## src/rtl/cell_write_arbiter.sv

```systemverilog
`default_nettype none
// ============================================================================
// Module   : cell_write_arbiter
// Brief    : Round-robin arbiter sharing one screen cell-writer port among
//            NUM_REQ requesters, with start-timeout and one-cycle ack.
// Revision : 1.0 - initial release
// ============================================================================
module cell_write_arbiter #(
    parameter int NUM_REQ       = 3,
    parameter int START_TIMEOUT = 16
) (
    input  logic                   clk,
    input  logic                   rst,
    input  logic [NUM_REQ-1:0]     req,
    input  logic [4*NUM_REQ-1:0]   req_row,
    input  logic [4*NUM_REQ-1:0]   req_col,
    input  logic [4*NUM_REQ-1:0]   req_data,
    output logic [NUM_REQ-1:0]     ack,
    input  logic                   working,
    output logic                   start_write,
    output logic [3:0]             cell_row,
    output logic [3:0]             cell_col,
    output logic [3:0]             cell_data,
    output logic [2:0]             grant_id,
    output logic                   busy,
    output logic                   timeout_flag
);

    localparam logic [2:0] S_IDLE      = 3'd0;
    localparam logic [2:0] S_START     = 3'd1;
    localparam logic [2:0] S_WAIT_BUSY = 3'd2;
    localparam logic [2:0] S_WAIT_DONE = 3'd3;
    localparam logic [2:0] S_ACK       = 3'd4;

    localparam int            CW         = (START_TIMEOUT > 2) ? $clog2(START_TIMEOUT) : 1;
    localparam logic [CW-1:0] C_TMO_LAST = CW'(START_TIMEOUT - 1);

    logic [2:0]         r_state;
    logic [2:0]         r_ptr;
    logic [CW-1:0]      r_cnt;

    logic [2:0]         w_next;
    logic               w_timeout;
    logic [CW-1:0]      w_cnt_inc;
    logic               w_found;
    logic [2:0]         w_pick;
    logic [3:0]         w_row;
    logic [3:0]         w_col;
    logic [3:0]         w_data;
    logic [NUM_REQ-1:0] w_ack_oh;
    int                 w_dist;
    int                 w_best;

    assign w_cnt_inc = r_cnt + 1'b1;

    // Winner is the requester at the smallest wrapped distance from the pointer.
    always_comb begin
        w_found = 1'b0;
        w_pick  = '0;
        w_row   = '0;
        w_col   = '0;
        w_data  = '0;
        w_dist  = 0;
        w_best  = NUM_REQ;
        for (int j = 0; j < NUM_REQ; j++) begin
            if (req[j]) begin
                w_dist = (j >= int'(r_ptr)) ? (j - int'(r_ptr)) : (j + NUM_REQ - int'(r_ptr));
                if (w_dist < w_best) begin
                    w_best  = w_dist;
                    w_found = 1'b1;
                    w_pick  = 3'(j);
                    w_row   = req_row[4*j +: 4];
                    w_col   = req_col[4*j +: 4];
                    w_data  = req_data[4*j +: 4];
                end
            end
        end
    end

    always_comb begin
        w_ack_oh = '0;
        for (int j = 0; j < NUM_REQ; j++) begin
            if (grant_id == 3'(j)) begin
                w_ack_oh[j] = 1'b1;
            end
        end
    end

    // A rising working beats counter expiry in the same cycle.
    always_comb begin
        w_next    = r_state;
        w_timeout = 1'b0;
        case (r_state)
            S_IDLE:      if (w_found) w_next = S_START;
            S_START:     w_next = S_WAIT_BUSY;
            S_WAIT_BUSY: begin
                if (working) begin
                    w_next = S_WAIT_DONE;
                end else if (w_cnt_inc == C_TMO_LAST) begin
                    w_next    = S_ACK;
                    w_timeout = 1'b1;
                end
            end
            S_WAIT_DONE: if (!working) w_next = S_ACK;
            S_ACK:       w_next = S_IDLE;
            default:     w_next = S_IDLE;
        endcase
    end

    always_ff @(posedge clk) begin
        if (rst) begin
            r_state      <= S_IDLE;
            r_ptr        <= '0;
            r_cnt        <= '0;
            ack          <= '0;
            start_write  <= 1'b0;
            cell_row     <= '0;
            cell_col     <= '0;
            cell_data    <= '0;
            grant_id     <= '0;
            busy         <= 1'b0;
            timeout_flag <= 1'b0;
        end else begin
            r_state     <= w_next;
            busy        <= (w_next != S_IDLE);
            start_write <= (w_next == S_START);
            ack         <= (w_next == S_ACK) ? w_ack_oh : '0;
            if (w_timeout) begin
                timeout_flag <= 1'b1;
            end
            if (r_state == S_IDLE && w_found) begin
                cell_row  <= w_row;
                cell_col  <= w_col;
                cell_data <= w_data;
                grant_id  <= w_pick;
            end
            if (r_state == S_START) begin
                r_cnt <= '0;
            end else if (r_state == S_WAIT_BUSY && !working) begin
                r_cnt <= w_cnt_inc;
            end
            if (r_state == S_ACK) begin
                r_ptr <= (grant_id == 3'(NUM_REQ - 1)) ? 3'd0 : (grant_id + 3'd1);
            end
        end
    end

endmodule
`default_nettype wire

```

## config.mk

```make
export PLATFORM = ihp-sg13g2
export DESIGN_NAME = cell_write_arbiter
export DESIGN_NICKNAME = d
export VERILOG_FILES = /design/src/rtl/cell_write_arbiter.sv
export SDC_FILE = /design/constraint.sdc
export NUM_CORES = 1
export LEC_CHECK = 0
export BUFFER_PORTS_ARGS = -buffer_cell sg13g2_buf_2
export CAP_MARGIN = 20
export CORE_MARGIN = 20
export CORE_UTILIZATION = 35
export CTS_BUF_LIST = sg13g2_buf_8
export DETAILED_ROUTE_END_ITERATION = 7
export GPL_ROUTABILITY_DRIVEN = 0
export MAX_ROUTING_LAYER = Metal4
export PLACE_DENSITY = 0.62
export SLEW_MARGIN = 20
export SYNTH_ARGS = -nofsm -noshare
export SYNTH_HDL_FRONTEND = slang
export SYNTH_SLANG_ARGS = --single-unit
```

## constraint.sdc

```tcl
create_clock -name clk -period 2.7 [get_ports clk]
set_input_delay 0.54 -clock clk [delete_from_list [all_inputs] [get_ports clk]]
set_output_delay 0.54 -clock clk [all_outputs]
set_load 0.01 [all_outputs]
```

# --- Yosys cells after proc, flatten, opt, wreduce, memory -nomap -nowiden ---
# Index checks and enable logic that the tools add are counted.
totals:
  register_bits: 31
  output_inout_bits: 21
  elab_cells: 90
  inputBits: 42
op_classes:
  n_reduce_logical: 8
  n_bitwise: 1
  n_eq_ne: 9
  muxes: 47
  n_lt_le_gt_ge: 6
  n_addsub: 8
op_table:
  columns: ["cell", "n"]
  rows:
  - ["32-bit 2-to-1 mux", 7]
  - ["4-bit 2-to-1 mux", 18]
  - ["32-bit less-than comparator", 2]
  - ["32-bit by 3-bit less-than comparator with 1-bit output, second input constant", 1]
  - ["3-bit 2-to-1 mux", 7]
  - ["1-bit 2-to-1 mux", 14]
  - ["3-bit one-hot mux with 4 select lines", 1]
  - ["3-bit by 1-bit equality test with 1-bit output, second input constant", 3]
  - ["3-bit by 2-bit equality test with 1-bit output, second input constant", 3]
  - ["1-bit by 3-bit subtractor with 4-bit output, first input constant", 2]
  - ["2-bit by 3-bit subtractor with 4-bit output, first input constant", 2]
  - ["3-bit by 3-bit subtractor with 4-bit output, first input constant", 2]
  - ["3-bit equality test, second input constant", 2]
  - ["1-bit by 3-bit greater-or-equal comparator with 1-bit output, first input constant", 2]
  - ["3-bit logical NOT", 2]
  - ["4-bit by 1-bit adder with 4-bit output, second input constant", 1]
  - ["4-bit equality test, second input constant", 1]
  - ["2-bit OR reduction", 2]
  - ["3-bit by 1-bit adder with 3-bit output, second input constant", 1]
  - ["2-bit by 3-bit greater-or-equal comparator with 1-bit output, first input constant", 1]
  - ["3-bit nonzero test", 1]
  - ["1-bit logical AND", 2]
  - ["1-bit logical NOT", 1]
  - ["1-bit NOT", 1]

# --- Depth between registers and ports, before layout ---
# Gate-level depths: netlist of run 1.
depth:
  depth_word: 16
  ltp_mapped: 7
  depth_no_buf: 5

# --- Least setup slack after synthesis of run 1 ---
# No wires, ideal clock.
synth_path:
  path_type: "input port to flip-flop"
  start: "input port req[0]"
  end: "register cell_col[0]"
  arrival_time_ns: 1.148
  path_slack_ns: 1.430
  path_stages: 7
  path_buffers: 2
  required_ns: 2.578
  setup_time_ns: 0.122
  cell_sequence: "nor3_1 -> or4_1 -> buf_4 -> nor2_2 -> nand2b_2 -> buf_4 -> o21ai_1"
synth_between:
  elab_chain_len: 8
  word_cells_on_any_way: 16
  cone_classes: "order compare: 2; mux: 13; reduce/logical: 1"
synth_rtl:
  columns: ["item", "line", "source"]
  rows:
  - ["start, declared", "14", "input logic [NUM_REQ-1:0] req,"]
  - ["32-bit 2-to-1 mux", "66", "if (req[j]) begin"]
  - ["32-bit less-than comparator", "68", "if (w_dist < w_best) begin"]
  - ["32-bit 2-to-1 mux", "68", null]
  - ["32-bit 2-to-1 mux", "66", null]
  - ["32-bit less-than comparator", "68", null]
  - ["1-bit 2-to-1 mux", "68", null]
  - ["1-bit 2-to-1 mux", "66", null]
  - ["1-bit logical AND", "131", "if (r_state == S_IDLE && w_found) begin"]
  - ["end signal, assigned", "133", "cell_col <= w_col;"]
  - ["end, declared", "22", "output logic [3:0] cell_col,"]
# Parallel ways exist; a longest one is shown, timed or not.
# A chain may end at the register's enable or synchronous reset.

# --- Worst setup path after layout of run 1 ---
layout_path:
  start: "input port req[1]"
  end: "register cell_row[1]"
layout_between:
  elab_chain_len: 5
  word_cells_on_any_way: 9
  cone_classes: "order compare: 1; mux: 7; reduce/logical: 1"
layout_rtl:
  columns: ["item", "line", "source"]
  rows:
  - ["32-bit 2-to-1 mux", "66", null]
  - ["32-bit less-than comparator", "68", null]
  - ["1-bit 2-to-1 mux", "68", null]
  - ["1-bit 2-to-1 mux", "66", null]
  - ["1-bit logical AND", "131", null]
  - ["end signal, assigned", "132", "cell_row <= w_row;"]
  - ["end, declared", "21", "output logic [3:0] cell_row,"]
# Parallel ways exist; a longest one is shown, timed or not.

==> results.sh, run 1 <==
export IMPL_status="complete, no violations"
export IMPL_num_tap_cells=0
export IMPL_htreeDepth=3
export IMPL_p_per_area_nw_per_um2=299
export IMPL_reg2reg_depth=6
export IMPL_syn_inst=192
export IMPL_ant_nets=0
export IMPL_core_um2=7970
export IMPL_regToRegEndpoint="cell_row[1]"
export IMPL_max_clock_freq_ghz=0.633
export IMPL_rows=23
export IMPL_drt_total_wl_um=6460
export IMPL_yosys_top_cells_count="dfrbpq_1, a22oi_1, nor2b_1, inv_1, nor3_1"
export IMPL_worst_setup_path_end_kind="flop"
export IMPL_cts_buffers=9
export IMPL_slew_limit_headroom_pct=90.8
export IMPL_hold_violations=0
export IMPL_power_total_mw=1.17
export IMPL_tightest_slew_ns=0.231
export IMPL_ctsHoldBuffers=0
export IMPL_numPortBuffers=61
export IMPL_synthMostInstantiatedCell="dfrbpq_1"
export IMPL_cp_start_kind="input port"
export IMPL_overflow=0
export IMPL_yosysTopAreaCell="dfrbpq_1"
export IMPL_drv_slew=0
export IMPL_ys_seq_area_share_pct=49.3
export IMPL_synthFlopType="dfrbpq_1"
export IMPL_nets=335
export IMPL_min_path_type="reg -> reg"
export IMPL_period_share_pct=58.5
export IMPL_die_w_um=132
export IMPL_grt_max_degree=9
export IMPL_final_area_um2=3910
export IMPL_leakage_nw=269
export IMPL_drt_vias_per_instance=5.09
export IMPL_ys_warn_count=1
export IMPL_cts_sinks=30
export IMPL_cts_tree="built"
export IMPL_avgSynthCellArea_um2=15.5
export IMPL_wl_per_cell_um=22.0
export IMPL_clkLatencyLatePin_ns=0.17
export IMPL_fin_skew_ns=0.00191
export IMPL_drive_gt1_share_pct=24.9
export IMPL_min_period_ns=1.58
export IMPL_max_cap_viol_count=0
export IMPL_antenna_cells=0
export IMPL_peakVddDrop_uv=2610
export IMPL_r2r_start="r_state[1]"
export IMPL_tns_ns=0
export IMPL_drv_fanout=0
export IMPL_drt_iter0_drc=72
export IMPL_grt_total_usage_pct=7.57
export IMPL_drtPass1Iterations=4
export IMPL_finalSetupViolations=0
export IMPL_antenna_found_initial=0
export IMPL_syn2layout_area_growth_pct=31.2
export IMPL_post_dp_cell_area_um2=3690
export IMPL_ys_seq_elements=30
export IMPL_pin_count=63
export IMPL_path_clk_slew_ns=0.02
export IMPL_grt_first_pass_wirelength_um=10200
export IMPL_initial_utilization_pct=37.4
export IMPL_post_cts_resized=0
export IMPL_root_buffer="buf_8"
export IMPL_clockBufferDepth=2
export IMPL_crit_required_ns=2.74
export IMPL_synthDistinctLibCells=32
export IMPL_path_max_fanout=8
export IMPL_hold_start="timeout_flag"
export IMPL_rsz0062_at_grt="no"
export IMPL_final_util_pct=49.1
export IMPL_die_h_um=132
export IMPL_worst_hold_path_endpoint="timeout_flag"
export IMPL_via_count=1491
export IMPL_drc=0
export IMPL_r2r_slack_ns=1.44
export IMPL_cts_setup_buffers=0
export IMPL_synth_area_um2=2980
export IMPL_holdPathStages=2
export IMPL_dp_hpwl_um=5220
export IMPL_yosys_top_cells_area="dfrbpq_1, a22oi_1, nor2b_1"
export IMPL_crit_type="in -> reg"
export IMPL_grt_pass1_vias=1620
export IMPL_arrival_ns=1.62
export IMPL_die_area_um2=17500
export IMPL_synth_top_cell_area_share_pct=49.3
==> worst max-delay path, cell delays in order <==
cell	delay, ns
buf_2	0.08
nor3_1	0.19
or4_1	0.21
buf_1	0.20
buf_1	0.19
nor3_1	0.06
a22oi_1	0.09
o21ai_1	0.06
==> layout make-up <==
| type | instances | area, µm² |
|---|---|---|
| clock buffer | 9 | 212 |
| clock inverter | 2 | 10.9 |
| multi-input combinational | 129 | 1250 |
| timing repair buffer | 75 | 655 |
| sequential | 30 | 1470 |
| tie | 31 | 225 |
| fill | 493 | 4060 |
| inverter | 17 | 92.5 |
==> sequential cells by signal (all words and copies together), names as in the netlist <==
name,cells
r_ptr,3
r_state,3
start_write,1
r_cnt,4
cell_data,4
cell_row,4
busy,1
timeout_flag,1
cell_col,4
ack,3
grant_id,2
==> cell usage in the layout (no fill, tap or decap) <==
cell type,instances
buf_2,61
nand3_1,1
nor2_1,14
nor3_1,16
a22oi_1,25
nor2_2,1
a21o_1,1
or2_1,2
nand2_1,7
and3_1,1
tiehi,30
nor2b_2,1
dfrbpq_1,30
tielo,1
and2_1,3
nand2b_2,1
a221oi_1,1
nor2b_1,19
nand4_1,2
o21ai_1,14
nor4_1,1
or3_1,1
xnor2_1,2
inv_1,19
buf_8,9
xor2_1,1
nand3b_1,2
buf_1,14
or4_1,1
mux2_1,1
a21oi_1,11
==> where the power goes <==
| part | switching (mW) | internal (mW) |
|---|---|---|
| Sequential | 0.0106 | 0.640 |
| Combinational | 0.0795 | 0.0642 |
| Clock | 0.128 | 0.246 |
| Total | 0.218 | 0.950 |
==> cell families (layout without fill, tap and decap cells) <==
| group | Yosys count | count (layout) | synth area share [%] |
|---|---|---|---|
| simple gates | 73 | 73 | 22.1 |
| compound gates | 52 | 52 | 17.6 |
| buf+inv | 31 | 103 | 8.40 |
| flops | 30 | 30 | 49.3 |
| xor+xnor | 3 | 3 | 1.46 |
| other cells | 2 | 31 | 0.487 |
| mux | 1 | 1 | 0.608 |
==> per-layer routing <==
layer   track usage (%)  vias to the layer above  routed length (µm)
Metal5                -                        -                   0
Metal4                0                        0                  21
Metal3             9.45                        4                3100
Metal2             12.6                      629                3340
Metal1                -                      858                   -
==> worst max-delay path by stage <==
stage | from | endpoint | slack, ns
2_1_floorplan | req[0] | cell_col[0] | 1.43
3_3_place_gp | req[0] | cell_col[2] | 1.03
3_5_place_dp | req[1] | cell_row[1] | 0.96
4_1_cts | req[1] | cell_row[1] | 1.14
5_1_grt | req[1] | cell_row[0] | 1.02
6_report | req[1] | cell_row[1] | 1.12
==> metrics by stage <==
step / hold slack (ns) / setup WS [ns] / instances
after CTS: 0.312 / 1.14 / 293
after global placement: 0.291 / 1.03 / 282
after floorplan: 0.291 / 1.43 / 221
after global routing: 0.321 / 1.02 / 293
final: 0.303 / 1.12 / 293
after detailed placement: 0.304 / 0.955 / 282
Power figures use the tool's default switching activity.
==> run 2: changes to the inputs <==
--- a/config.mk
+++ b/config.mk
@@ -5,6 +5,7 @@
 export SDC_FILE = /design/constraint.sdc
 export NUM_CORES = 1
 export LEC_CHECK = 0
+export ABC_AREA = 1
 export BUFFER_PORTS_ARGS = -buffer_cell sg13g2_buf_2
 export CAP_MARGIN = 20
 export CORE_MARGIN = 20
@@ -13,7 +14,7 @@
 export DETAILED_ROUTE_END_ITERATION = 7
 export GPL_ROUTABILITY_DRIVEN = 0
 export MAX_ROUTING_LAYER = Metal4
-export PLACE_DENSITY = 0.62
+export PLACE_DENSITY = 0.61
 export SLEW_MARGIN = 20
 export SYNTH_ARGS = -nofsm -noshare
 export SYNTH_HDL_FRONTEND = slang
==> constraint.sdc (replaced) <==
create_clock -name clk -period 1.6 [get_ports clk]
set_input_delay 0.32 -clock clk [delete_from_list [all_inputs] [get_ports clk]]
set_output_delay 0.32 -clock clk [all_outputs]
set_load 0.01 [all_outputs]
==> results.sh, run 2 <==
export IMPL_power_total_mw=2.10
export IMPL_grt_busiest_layer="Metal2"
export IMPL_htreeDepth=3
export IMPL_min_period_ns=1.21
export IMPL_initial_utilization_pct=36.3
export IMPL_wl_per_cell_um=19.0
export IMPL_multiInputGateArea_um2=1630
export IMPL_route_metal3_wl_um=3330
export IMPL_tns_ns=0
export IMPL_rows=25
export IMPL_core_um2=9210
export IMPL_ff_latch_area_um2=1470
export IMPL_grt_first_pass_wirelength_um=10700
export IMPL_grtUsagemetal2_pct=11.3
export IMPL_cts_buffers=9
export IMPL_num_tap_cells=0
export IMPL_cpPeakStageDelay_ns=0.20
export IMPL_cpMaxStageDelayCell="dfrbpq_1"
export IMPL_cts_sinks=30
export IMPL_yosysTopAreaCell="dfrbpq_1"
export IMPL_syn_inst=251
export IMPL_synthDistinctLibCells=23
export IMPL_final_common_cell="nand2_1"
export IMPL_timing_hold_ws_ns=0.293
export IMPL_grtUsagemetal3_pct=9.06
export IMPL_arrival_ns=1.26
export IMPL_die_h_um=138
export IMPL_ctsHoldBuffers=0
export IMPL_overflow=0
export IMPL_pin_count=63
export IMPL_hold_violations=0
export IMPL_peakVddDrop_uv=5490
export IMPL_antenna_cells=0
export IMPL_fillers=595
export IMPL_crit_type="reg -> reg"
export IMPL_drt_iter0_drc=50
export IMPL_wirelength_metal2_um=3300
export IMPL_worst_setup_path_end_kind="flop"
export IMPL_max_clock_freq_ghz=0.826
export IMPL_synthFlopType="dfrbpq_1"
export IMPL_path_max_fanout=8
export IMPL_drtPass1Iterations=4
export IMPL_finalSetupViolations=0
export IMPL_status="complete, no violations"
export IMPL_ant_nets=0
export IMPL_drv_fanout=0
export IMPL_grt_pass1_vias=1861
export IMPL_synth_area_um2=3340
export IMPL_grt_total_usage_pct=7.02
export IMPL_die_area_um2=19000
export IMPL_max_cap_viol_count=0
export IMPL_drv_slew=0
export IMPL_final_cell_mix="nand2_1, buf_2, dfrbpq_1, tiehi, nor2b_1"
export IMPL_synthMostInstantiatedCell="nand2_1"
export IMPL_root_buffer="buf_8"
export IMPL_via_count=1693
export IMPL_ys_warn_count=1
export IMPL_drc=0
export IMPL_final_area_um2=4280
export IMPL_cts_setup_buffers=0
export IMPL_wl_metal4_um=52
export IMPL_clkLatencyLatePin_ns=0.17
export IMPL_clockBufferDepth=2
export IMPL_cts_tree="built"
export IMPL_p_per_area_nw_per_um2=492
export IMPL_min_path_type="reg -> reg"
export IMPL_ys_seq_elements=30
export IMPL_numPortBuffers=61
export IMPL_cpLargestDelayFamily="simple AND/OR/NAND/NOR gates"
export IMPL_crit_required_ns=1.65
export IMPL_path_common_cell="nand2_1"
export IMPL_drt_vias_per_instance=4.82
export IMPL_worst_path_buf_inv=2
export IMPL_metal4_usage_pct=0
export IMPL_leakage_nw=324
export IMPL_layoutNonFillerInstCount=351
export IMPL_holdPathStages=2
export IMPL_slew_limit_headroom_pct=90.8
export IMPL_fin_skew_ns=0.00230
export IMPL_period_share_pct=75.7
export IMPL_path_depth=11
export IMPL_reg2reg_depth=11
export IMPL_path_clk_slew_ns=0.02
export IMPL_synth_top_cell_area_share_pct=44.0
export IMPL_cp_cell_sequence="inv_1, nand2_2, nand2_1, nor2_1, nor2_2, nand2_2, buf_1, nand2_1, nand2_1, nor2b_1, nor2b_1"
export IMPL_avgSynthCellArea_um2=13.3
export IMPL_yosys_top_cells_area="dfrbpq_1, nand2_1, nor2b_1"
export IMPL_nets=393
export IMPL_tightest_slew_ns=0.231
export IMPL_syn2layout_area_growth_pct=28.0
export IMPL_drive_gt1_share_pct=22.8
export IMPL_drt_total_wl_um=6680
export IMPL_post_cts_resized=0
export IMPL_post_dp_cell_area_um2=4060
export IMPL_cp_start_kind="flop"
export IMPL_ys_seq_area_share_pct=44.0
export IMPL_antenna_found_initial=0
export IMPL_grt_max_degree=9
export IMPL_dp_hpwl_um=5570
export IMPL_die_w_um=138
export IMPL_dp_cells=340
export IMPL_rsz0062_at_grt="no"
export IMPL_yosys_top_cells_count="nand2_1, dfrbpq_1, nor2b_1"
run 2: layout make-up:
type | instances | share of cell area (%)
clock buffer | 9 | 4.96
clock inverter | 2 | 0.254
inverter | 18 | 2.33
multi-input combinational | 189 | 38.0
sequential | 30 | 34.4
tie | 31 | 5.26
timing repair buffer | 72 | 14.8
run 2: stage by stage:
stage                     setup slack, ns  util, %
after global placement              0.261     44.0
final                               0.389     46.5
after floorplan                     0.491        -
after CTS                           0.395     46.5
after global routing                0.261     46.5
after detailed placement            0.239     44.0
run 2: final timing paths:
| path | from | endpoint | slack, ns |
|---|---|---|---|
| setup / recovery | r_ptr[0] | cell_data[3] | 0.39 |
| setup reg to reg | r_ptr[0] | cell_data[3] | 0.39 |
| hold / removal | timeout_flag | timeout_flag | 0.29 |
| hold reg to reg | timeout_flag | timeout_flag | 0.29 |
run 2: power by group:
| group | internal, mW | switching (mW) | total [mW] |
|---|---|---|---|
| sequential | 1.12 | 0.0292 | 1.15 |
| combinational | 0.159 | 0.171 | 0.331 |
| clock | 0.415 | 0.207 | 0.622 |
run 2: worst reg2reg max path, stage by stage (launching register included):
cell,delay (ns)
dfrbpq_1,0.20
inv_1,0.07
nand2_2,0.05
nand2_1,0.05
nor2_1,0.05
nor2_2,0.12
nand2_2,0.13
buf_1,0.16
nand2_1,0.07
nand2_1,0.06
nor2b_1,0.10
nor2b_1,0.05
run 2: routing by layer:
layer   share of wire [%]  vias up
Metal5                  0        -
Metal3                 50       16
Metal4               0.78        0
Metal2                 49      694
Metal1                  -      983
run 2: cell families after synthesis:
kind of cell | count (synthesis) | synth area share (%)
other | 2 | 0.434
buffers and inverters | 30 | 6.95
AND/OR/NAND/NOR | 159 | 38.9
AO/OA/AOI/OAI | 30 | 9.72
flip-flops | 30 | 44.0
==> run 3: changes to the inputs <==
--- a/config.mk
+++ b/config.mk
@@ -5,7 +5,7 @@
 export SDC_FILE = /design/constraint.sdc
 export NUM_CORES = 1
 export LEC_CHECK = 0
-export ABC_AREA = 1
+export ABC_AREA = 0
 export BUFFER_PORTS_ARGS = -buffer_cell sg13g2_buf_2
 export CAP_MARGIN = 20
 export CORE_MARGIN = 20
@@ -14,7 +14,7 @@
 export DETAILED_ROUTE_END_ITERATION = 7
 export GPL_ROUTABILITY_DRIVEN = 0
 export MAX_ROUTING_LAYER = Metal4
-export PLACE_DENSITY = 0.61
+export PLACE_DENSITY = 0.64
 export SLEW_MARGIN = 20
 export SYNTH_ARGS = -nofsm -noshare
 export SYNTH_HDL_FRONTEND = slang
==> constraint.sdc (replaced) <==
create_clock -name clk -period 1 [get_ports clk]
set_input_delay 0.2 -clock clk [delete_from_list [all_inputs] [get_ports clk]]
set_output_delay 0.2 -clock clk [all_outputs]
set_load 0.01 [all_outputs]
==> results.sh, run 3 (synthesized netlist as in run 1, its figures left out) <==
export IMPL_status="complete, no violations"
export IMPL_clockBufferDepth=2
export IMPL_drt_total_wl_um=6660
export IMPL_tns_ns=0
export IMPL_fin_skew_ns=0.00190
export IMPL_initial_utilization_pct=37.4
export IMPL_finalSetupViolations=0
export IMPL_post_dp_cell_area_um2=4010
export IMPL_peakVddDrop_uv=5960
export IMPL_min_path_type="in -> reg"
export IMPL_root_buffer="buf_8"
export IMPL_dp_hpwl_um=5460
export IMPL_p_seq_share_pct=54.2
export IMPL_power_total_mw=3.24
export IMPL_via_count=1612
export IMPL_wl_metal4_um=21
export IMPL_drv_fanout=0
export IMPL_grt_pass1_vias=1750
export IMPL_die_h_um=132
export IMPL_grt_total_usage_pct=7.67
export IMPL_cp_start_kind="flop"
export IMPL_p_per_area_nw_per_um2=752
export IMPL_wl_per_cell_um=20.6
export IMPL_num_tap_cells=0
export IMPL_ctsHoldBuffers=0
export IMPL_setup_slack_ns=0.0341
export IMPL_cts_tree="built"
export IMPL_path_max_fanout=8
export IMPL_path_clk_slew_ns=0.03
export IMPL_overflow=0
export IMPL_reg2reg_depth=6
export IMPL_drt_iter0_drc=42
export IMPL_core_um2=7970
export IMPL_layoutNonFillerInstCount=324
export IMPL_leakage_nw=249
export IMPL_die_w_um=132
export IMPL_grt_max_degree=9
export IMPL_final_area_um2=4310
export IMPL_p_int_mw=2.65
export IMPL_crit_type="reg -> reg"
export IMPL_htreeDepth=3
export IMPL_drtPass1Iterations=4
export IMPL_period_share_pct=96.6
export IMPL_rows=23
export IMPL_pin_count=63
export IMPL_slew_limit_headroom_pct=92.9
export IMPL_fillers=488
export IMPL_min_period_ns=0.966
export IMPL_worst_setup_path_end_kind="flop"
export IMPL_final_cell_mix="buf_2, tiehi, dfrbpq_1"
export IMPL_final_common_cell="buf_2"
export IMPL_cts_sinks=30
export IMPL_ant_nets=0
export IMPL_route_metal3_wl_um=3190
export IMPL_antenna_found_initial=0
export IMPL_numPortBuffers=61
export IMPL_tightest_slew_ns=0.177
export IMPL_crit_required_ns=1.03
export IMPL_max_clock_freq_ghz=1.04
export IMPL_antenna_cells=0
export IMPL_p_clk_share_pct=30.8
export IMPL_drv_slew=0
export IMPL_nets=366
export IMPL_hold_violations=0
export IMPL_drive_gt1_share_pct=30.6
export IMPL_die_area_um2=17500
export IMPL_p_comb_share_pct=15.0
export IMPL_sw_frac_of_total_pct=18.4
export IMPL_rsz0062_at_grt="yes"
export IMPL_syn2layout_area_growth_pct=44.4
export IMPL_drc=0
export IMPL_grt_first_pass_wirelength_um=10400
export IMPL_clkLatencyLatePin_ns=0.17
export IMPL_drt_vias_per_instance=4.98
export IMPL_wirelength_metal2_um=3450
export IMPL_max_cap_viol_count=0
export IMPL_timing_hold_ws_ns=0.202
export IMPL_final_util_pct=54.0
export IMPL_dp_cells=310
export IMPL_highest_layer="Metal4"
export IMPL_arrival_ns=1.00
export IMPL_holdPathStages=2
export IMPL_cts_buffers=9
export IMPL_switching_power_uw=595
export IMPL_dp_slack_ns=-0.148
[run 3: changes by cell type in the layout (fill, tap and decap cells not counted), moves of 4 or more]
cell,before,now
nor2b_1,25,16
nand2b_1,13,0
o21ai_1,4,14
nor3_1,9,15
buf_4,0,12
buf_1,10,27
nor2_1,17,13
a22oi_1,0,25
a21o_1,13,0
nand2_1,70,7
nand3_1,17,1
[run 3: area by class of cell]
type	count	area, µm²	share of cell area, %
repair buffers	106	1020	23.7
flip-flops and latches	30	1470	34.2
multi-input cells	129	1270	29.5
tie cells	31	225	5.22
inverters	17	92.5	2.15
clock buffers	9	212	4.93
clock inverters	2	10.9	0.253
[run 3: what timing repair did]
action / CTS / global route
pin swaps: 1 / 6
setup endpoints to repair: 2 / 18
setup buffers: 1 / 2
resized for setup: 0 / 11
[run 3: power groups by stage]
stage / Combinational (mW) / Clock (mW) / Sequential [mW]
detailed placement: 0.456 / 0 / 1.77
global route: 0.536 / 1.07 / 1.76
floorplan: 0.248 / 0 / 1.78
CTS: 0.461 / 1.03 / 1.76
finish: 0.486 / 1.00 / 1.76
global placement: 0.447 / 0 / 1.77
[run 3: final timing paths]
path	start	end	slack (ns)
setup / recovery	r_state[1]	cell_row[2]	0.03
hold / removal	rst	r_cnt[0]	0.20
setup reg to reg	r_state[1]	cell_row[2]	0.03
hold reg to reg	timeout_flag	timeout_flag	0.31
[run 3: metal layers]
metal	GRT usage [%]	up-vias
Metal1	-	926
Metal2	12.6	676
Metal3	9.69	10
Metal4	0	0
Metal5	-	-
[run 3: critical path: stages (launching register included)]
cell and delay (ns):
dfrbpq_1 0.18, or4_1 0.21, buf_4 0.10, buf_4 0.10
nor3_1 0.11, a22oi_1 0.09, o21ai_1 0.05
